File: config.mk
export PLATFORM = asap7
export DESIGN_NAME = mrv1_itag_alloc
export DESIGN_NICKNAME = d
export VERILOG_FILES = /design/src/rtl/mrv1_itag_alloc.sv
export SDC_FILE = /design/constraint.sdc
export NUM_CORES = 2
export LEC_CHECK = 0
export BUFFER_PORTS_ARGS = -buffer_cell BUFx4_ASAP7_75t_R
export CAP_MARGIN = 20
export CORE_UTILIZATION = 57
export CORNER = BC
export CTS_BUF_LIST = BUFx16f_ASAP7_75t_R
export DETAILED_ROUTE_END_ITERATION = 10
export HOLD_SLACK_MARGIN = 3.0
export PLACE_DENSITY = 0.82
export SLEW_MARGIN = 20
export SYNTH_ARGS = -nofsm -noshare
export SYNTH_HDL_FRONTEND = slang
export SYNTH_SLANG_ARGS = --single-unit
File: constraint.sdc
# times in ps, capacitances in fF
create_clock -name clk_i -period 380 [get_ports clk_i]
set_input_delay 57 -clock clk_i [delete_from_list [all_inputs] [get_ports clk_i]]
set_output_delay 57 -clock clk_i [all_outputs]
set_load 10 [all_outputs]
File: src/rtl/mrv1_itag_alloc.sv
`default_nettype none
// ============================================================================
// Module   : mrv1_itag_alloc
// Purpose  : Per-thread instruction-tag (ITAG) allocator and in-flight tracker.
//            Each hardware thread owns a circular queue of 2^ITAG_WIDTH_P slots.
//            Dispatch takes ITAGs in program order from the tail. Each slot
//            records the instruction's destination-register information. The
//            retire stage sees the head (oldest outstanding ITAG) and the
//            per-slot rd arrays, and frees entries by reporting a count.
// Revision : 1.0 - initial release
// ----------------------------------------------------------------------------
// Ports
//   clk_i            clock
//   rst_ni           asynchronous active-low reset
//   alloc_vld_i      dispatch requests an ITAG for thread alloc_tid_i
//   alloc_tid_i      requesting thread
//   alloc_rd_vld_i   instruction writes a destination register
//   alloc_rd_addr_i  destination register address
//   alloc_rdy_o      per-thread "slot available" (low when full or flushing)
//   alloc_itag_o     ITAG granted to alloc_tid_i (that thread's tail)
//   retire_en_i      per-thread retire strobe
//   retire_cnt_i     per-thread number of entries to retire
//   flush_i          per-thread flush
//   retire_itag_o    per-thread oldest outstanding ITAG (head)
//   iq_rd_vld_o      per-thread, per-slot rd-valid
//   iq_rd_addr_o     per-thread, per-slot rd address
//   empty_o          per-thread "no outstanding ITAGs"
//   stall_cnt_o      per-thread blocked-allocation counters
// ----------------------------------------------------------------------------
// Build option
//   MRV1_ITAG_STALL_CNT_EN : when defined, each thread has a saturating 16-bit
//                            counter of cycles in which an allocation request
//                            for it was refused. Only reset clears the
//                            counter; flush does not. When undefined,
//                            stall_cnt_o is tied to zero and no counter flops
//                            exist.
// ============================================================================
module mrv1_itag_alloc #(
    parameter  int NUM_TW_P        = 8,
    parameter  int ITAG_WIDTH_P    = 4,
    parameter  int rf_addr_width_p = 5,
    localparam int tid_width_lp    = (NUM_TW_P > 1) ? $clog2(NUM_TW_P) : 1,
    localparam int iqueue_size_lp  = 1 << ITAG_WIDTH_P
) (
    input  logic                                                           clk_i,
    input  logic                                                           rst_ni,
    // dispatch side
    input  logic                                                           alloc_vld_i,
    input  logic [tid_width_lp-1:0]                                        alloc_tid_i,
    input  logic                                                           alloc_rd_vld_i,
    input  logic [rf_addr_width_p-1:0]                                     alloc_rd_addr_i,
    output logic [NUM_TW_P-1:0]                                            alloc_rdy_o,
    output logic [ITAG_WIDTH_P-1:0]                                        alloc_itag_o,
    // retire side
    input  logic [NUM_TW_P-1:0]                                            retire_en_i,
    input  logic [NUM_TW_P-1:0][ITAG_WIDTH_P-1:0]                          retire_cnt_i,
    input  logic [NUM_TW_P-1:0]                                            flush_i,
    output logic [NUM_TW_P-1:0][ITAG_WIDTH_P-1:0]                          retire_itag_o,
    output logic [NUM_TW_P-1:0][iqueue_size_lp-1:0]                        iq_rd_vld_o,
    output logic [NUM_TW_P-1:0][iqueue_size_lp-1:0][rf_addr_width_p-1:0]   iq_rd_addr_o,
    output logic [NUM_TW_P-1:0]                                            empty_o,
    output logic [NUM_TW_P-1:0][15:0]                                      stall_cnt_o
);

    // Occupancy value meaning "full": one slot is always kept empty so that
    // occupancy and the largest legal retire count fit in ITAG_WIDTH_P bits.
    localparam logic [ITAG_WIDTH_P-1:0] c_occ_full = '1;

    // Tail pointers of all threads, muxed onto alloc_itag_o by alloc_tid_i.
    logic [NUM_TW_P-1:0][ITAG_WIDTH_P-1:0] w_tail;

    assign alloc_itag_o = w_tail[alloc_tid_i];

    for (genvar t = 0; t < NUM_TW_P; t++) begin : g_thread

        logic [ITAG_WIDTH_P-1:0]                       head_q, head_d;
        logic [ITAG_WIDTH_P-1:0]                       tail_q, tail_d;
        logic [ITAG_WIDTH_P-1:0]                       occ_q,  occ_d;
        logic [iqueue_size_lp-1:0]                     rd_vld_q, rd_vld_d;
        logic [iqueue_size_lp-1:0][rf_addr_width_p-1:0] rd_addr_q, rd_addr_d;

        logic                                          w_alloc_hit;
        logic                                          w_alloc_acc;
        logic [ITAG_WIDTH_P-1:0]                       w_ret_n;
        logic [iqueue_size_lp-1:0][ITAG_WIDTH_P-1:0]   w_off;
        logic [iqueue_size_lp-1:0]                     w_clr;

        assign alloc_rdy_o[t] = (occ_q != c_occ_full) & ~flush_i[t];
        assign w_alloc_hit    = alloc_vld_i & (alloc_tid_i == tid_width_lp'(t));
        assign w_alloc_acc    = w_alloc_hit & alloc_rdy_o[t];

        // An over-large retire count is clamped to the occupancy so that a
        // misbehaving retire stage can never drive head past tail.
        assign w_ret_n = ~retire_en_i[t]          ? '0    :
                         (retire_cnt_i[t] > occ_q) ? occ_q :
                                                     retire_cnt_i[t];

        // A slot is being retired when its distance from head (mod ring size)
        // is below the retire count. The slot an allocation writes sits at
        // distance occ >= n, so the clear and the write never overlap.
        for (genvar s = 0; s < iqueue_size_lp; s++) begin : g_slot
            assign w_off[s] = ITAG_WIDTH_P'(s) - head_q;
            assign w_clr[s] = (w_off[s] < w_ret_n);
        end

        always_comb begin
            head_d    = head_q;
            tail_d    = tail_q;
            occ_d     = occ_q;
            rd_vld_d  = rd_vld_q;
            rd_addr_d = rd_addr_q;
            if (flush_i[t]) begin
                // Flush discards every outstanding entry; head stays put so
                // the next ITAG handed out continues from the oldest point.
                tail_d   = head_q;
                occ_d    = '0;
                rd_vld_d = '0;
            end else begin
                rd_vld_d = rd_vld_q & ~w_clr;
                if (w_alloc_acc) begin
                    rd_vld_d[tail_q]  = alloc_rd_vld_i;
                    rd_addr_d[tail_q] = alloc_rd_addr_i;
                    tail_d            = tail_q + 1'b1;
                end
                head_d = head_q + w_ret_n;
                occ_d  = occ_q + {{(ITAG_WIDTH_P-1){1'b0}}, w_alloc_acc} - w_ret_n;
            end
        end

        always_ff @(posedge clk_i or negedge rst_ni) begin
            if (!rst_ni) begin
                head_q    <= '0;
                tail_q    <= '0;
                occ_q     <= '0;
                rd_vld_q  <= '0;
                rd_addr_q <= '0;
            end else begin
                head_q    <= head_d;
                tail_q    <= tail_d;
                occ_q     <= occ_d;
                rd_vld_q  <= rd_vld_d;
                rd_addr_q <= rd_addr_d;
            end
        end

        assign w_tail[t]        = tail_q;
        assign retire_itag_o[t] = head_q;
        assign iq_rd_vld_o[t]   = rd_vld_q;
        assign iq_rd_addr_o[t]  = rd_addr_q;
        assign empty_o[t]       = (occ_q == '0);

`ifdef MRV1_ITAG_STALL_CNT_EN
        // Counts refused requests, whether refused for lack of space or
        // because the thread is flushing; sticks at all-ones.
        logic [15:0] stall_q;

        always_ff @(posedge clk_i or negedge rst_ni) begin
            if (!rst_ni) begin
                stall_q <= '0;
            end else if (w_alloc_hit && !alloc_rdy_o[t] && (stall_q != 16'hFFFF)) begin
                stall_q <= stall_q + 16'd1;
            end
        end

        assign stall_cnt_o[t] = stall_q;
`else
        assign stall_cnt_o[t] = 16'h0000;
`endif

    end

endmodule
`default_nettype wire

==> reports/metrics.cfg <==
[yosys]
yosys_warnings = 1
syn_inst = 5411
synth_top_area_share_pct = 45.63
async_reset_ff_share_pct = 100.0
yosysTopAreaCell = DFFASRHQNx1
ys_seq_area_share_pct = 45.63
synthTopCellsByArea = DFFASRHQNx1 46%, AO21x1 9.7%, INVx1 6.1%
synth-main-ff-cell = DFFASRHQNx1
synth-seq-cells = 864
netlist_top_cells_count = 997 x INVx1, 864 x DFFASRHQNx1, 793 x AO21x1, 448 x BUFx2, 350 x NOR2x1
synth_most_common_cell = INVx1
ys_types = 50
synth_area_sq_um = 717.7
syn_avg_cell_area_sq_um = 0.1326

[worst_setup_path]
path_class = flip-flop to flip-flop
critPathTopFamily = simple AND/OR/NAND/NOR gates
worstSetupEndpointType = flip-flop
required_ps = 434
slowest_delay_ps = 59
crit_buf_inv = 1
timing.rr.end = g_thread[0].head_q[3]$_DFFE_PN0N_
r2r_start = g_thread[0].occ_q[3]$_DFF_PN0_
crit_arrival_ps = 401
reg2reg_setup_slack_ps = 32
crit_chain = OA222x2 > AND2x2 > OR4x1 > AND2x2 > NOR2x1 > FAx1 > INVx1 > FAx1 > XNOR2x2 > AND2x2 > XNOR2x2
cpMostUsedCell = AND2x2
slowest_stage = DFFASRHQNx1
crit_fanout = 8
reg2reg_depth = 11
cp-start-kind = flip-flop

[global_route]
grt_max_degree = 98
grt-ovfl-total = 0
grt_pass1_wl_um = 29430
grt_pass1_vias = 48676
grtUsageTotal_pct = 16.85

[power]
ir_worst_vdd_v = 0.007702
switchingPower_mw = 6.948
pwr-share-seq_pct = 29.9
power_frac_comb_pct = 54.1
powerDensity_mw_per_mm2 = 17570
swShare_pct = 46.33
leakage_nw = 506.4
clockPowerShare_pct = 16.0
p_int_mw = 8.049

[clock_tree]
clk_pin_slew_worst_paths_ps = 15
cts.sinks = 864
numCtsBuffers = 44
clk_latency_ps = 70
cts_max_path_buffers = 3
cts_resized = 0
post-cts-setup-buffers = 0
tritoncts = done
ctsHtreeMaxLevel = 2
root_buffer = BUFx16f

[detailed_routing]
route.detailed.drc = 0
firstDrtPassIters = 6
drt-total-wl_um = 20460
num_vias = 56333
post_drt_wl_per_cell_um = 2.792
ant_nets = 0
drt_iter0_drc = 1587
via_per_inst = 7.689

[timing]
finalCritPeriodShare_pct = 91.53
tightest_slew_ps = 232.6
finalClockSkew_ps = 8.373
fin_crit_ps = 347.8
slew_violations = 0
relSlewSlack_pct = 27.33
fmax_mhz = 2875
grt_setup_unrepaired = no
fin_tns_setup_ps = 0
hold_viol_final = 0
setup_violations = 0

[placed_design]
place.gp.congestion = 0.6219
dp_cells = 7235
hpwl_um = 15580
portBuffers = 879

[min_path]
hold_start = flush_i[0]
hold_class = primary input to flip-flop
holdPathEnd = g_thread[0].rd_vld_q[9]$_DFF_PN0_
min_path_cells = 2

[cells_and_area]
syn_to_final_growth_pct = 18.91
drive_above_1_share_pct = 28.85
final_nets = 7061
final_util_pct = 68.11
num_antenna_cells = 0
instances_no_fill = 7326

[flow_run]
maxCapViolCount = 0

[run_status]
outcome = finished clean

[die]
start_util_pct = 57.28
coreArea_sq_mm = 0.001253
rows = 131
die_w_um = 37.48
dieArea_sq_mm = 0.001405
boundaryPins = 1008
die_height_um = 37.48

==> logic make-up after synthesis <==
logic type,count (synthesis),synth area share [%]
other,2,0.01219
buffers and inverters,1474,11.00
DFF,864,45.63
AOI/OAI and AO/OA,1411,20.07
adders and majority gates,160,3.311
xor gates and xnor gates,127,2.838
and+or+nand+nor,1373,17.13
==> layer usage <==
metal / GRT usage [%] / wire length [um]
M5: 4.778 / 1052
M2: 37.94 / 6013
M6: 0 / 12
M3: 33.60 / 9733
M4: 7.062 / 3644
M7: 0 / 0
==> state kept, by name, summed over array words and instances, names as in the netlist <==
| name | cells |
|---|---|
| g_thread.rd_vld_q | 128 |
| g_thread.tail_q | 32 |
| iq_rd_addr_o | 640 |
| g_thread.occ_q | 32 |
| g_thread.head_q | 32 |
==> cell type report <==
type,count,area (sq um)
clock inverters,36,3.193
tie cells,992,43.39
well taps,328,9.564
inverters,1005,44.10
fillers,6354,399.5
repair buffers,985,100.0
flip-flops and latches,864,327.5
multi-input cells,3071,311.2
clock buffers,45,14.43
==> per-stage QoR <==
stage	hold WS [ps]	instance area (sq um)	setup slack, ps	power, mW
floorplan	40.10	761.0	54.83	10.87
global placement	46.97	834.8	32.10	12.53
detailed placement	47.27	834.8	27.38	12.60
CTS	3.339	853.0	33.85	14.95
global route	8.589	853.4	21.19	15.32
finish	14.06	853.4	32.18	15.00
==> cells in the final DEF (no fill, tap or decap), drive strengths merged, types with 3 or more instances in the layout <==
master	instances
AND5	15
NAND3	9
OAI21	46
OAI22	6
AOI211	33
AO32	26
AND4	33
OR3	126
TIELO	128
AO211	6
AO22	21
OA211	61
MAJ	122
NOR2	351
AND2	274
XNOR2	118
OA22	3
OA31	3
OA222	7
AOI21	74
FA	38
INV	1039
BUF	1030
XOR2	9
AO31	9
OA21	273
OR2	55
AOI22	3
AND3	242
NAND2	216
OR4	41
AO21	794
DFFASRHQN	864
TIEHI	864
AO221	41
OR5	9
==> worst max path at each step <==
stage / cells after the start / end / startpoint
final: 11 / g_thread[0].head_q[3]$_DFFE_PN0N_ / g_thread[0].occ_q[3]$_DFF_PN0_
after global routing: 11 / g_thread[6].rd_vld_q[11]$_DFF_PN0_ / g_thread[6].occ_q[2]$_DFF_PN0_
after CTS: 11 / g_thread[0].head_q[3]$_DFFE_PN0N_ / g_thread[0].occ_q[3]$_DFF_PN0_
after detailed placement: 12 / g_thread[0].head_q[3]$_DFFE_PN0N_ / retire_cnt_i[3]
after global placement: 12 / g_thread[0].head_q[3]$_DFFE_PN0N_ / retire_cnt_i[3]
after floorplan: 13 / g_thread[4].rd_vld_q[9]$_DFF_PN0_ / retire_cnt_i[16]
==> repair_timing <==
| action | 4_1_cts | 5_1_grt |
|---|---|---|
| setup endpoints to repair | 0 | 0 |
| endpoints found under the hold margin | 35 | 1 |
| hold buffers | 8 | 1 |
==> power groups by stage <==
| stage | Clock [mW] | Sequential, mW | Combinational [mW] |
|---|---|---|---|
| finish | 2.40 | 4.48 | 8.11 |
| global route | 2.49 | 4.52 | 8.32 |
| CTS | 2.40 | 4.47 | 8.08 |
| floorplan | 0 | 4.18 | 6.68 |
| detailed placement | 0 | 4.53 | 8.06 |
| global placement | 0 | 4.53 | 8.01 |
Note: power is estimated with default switching activity, not from simulation.
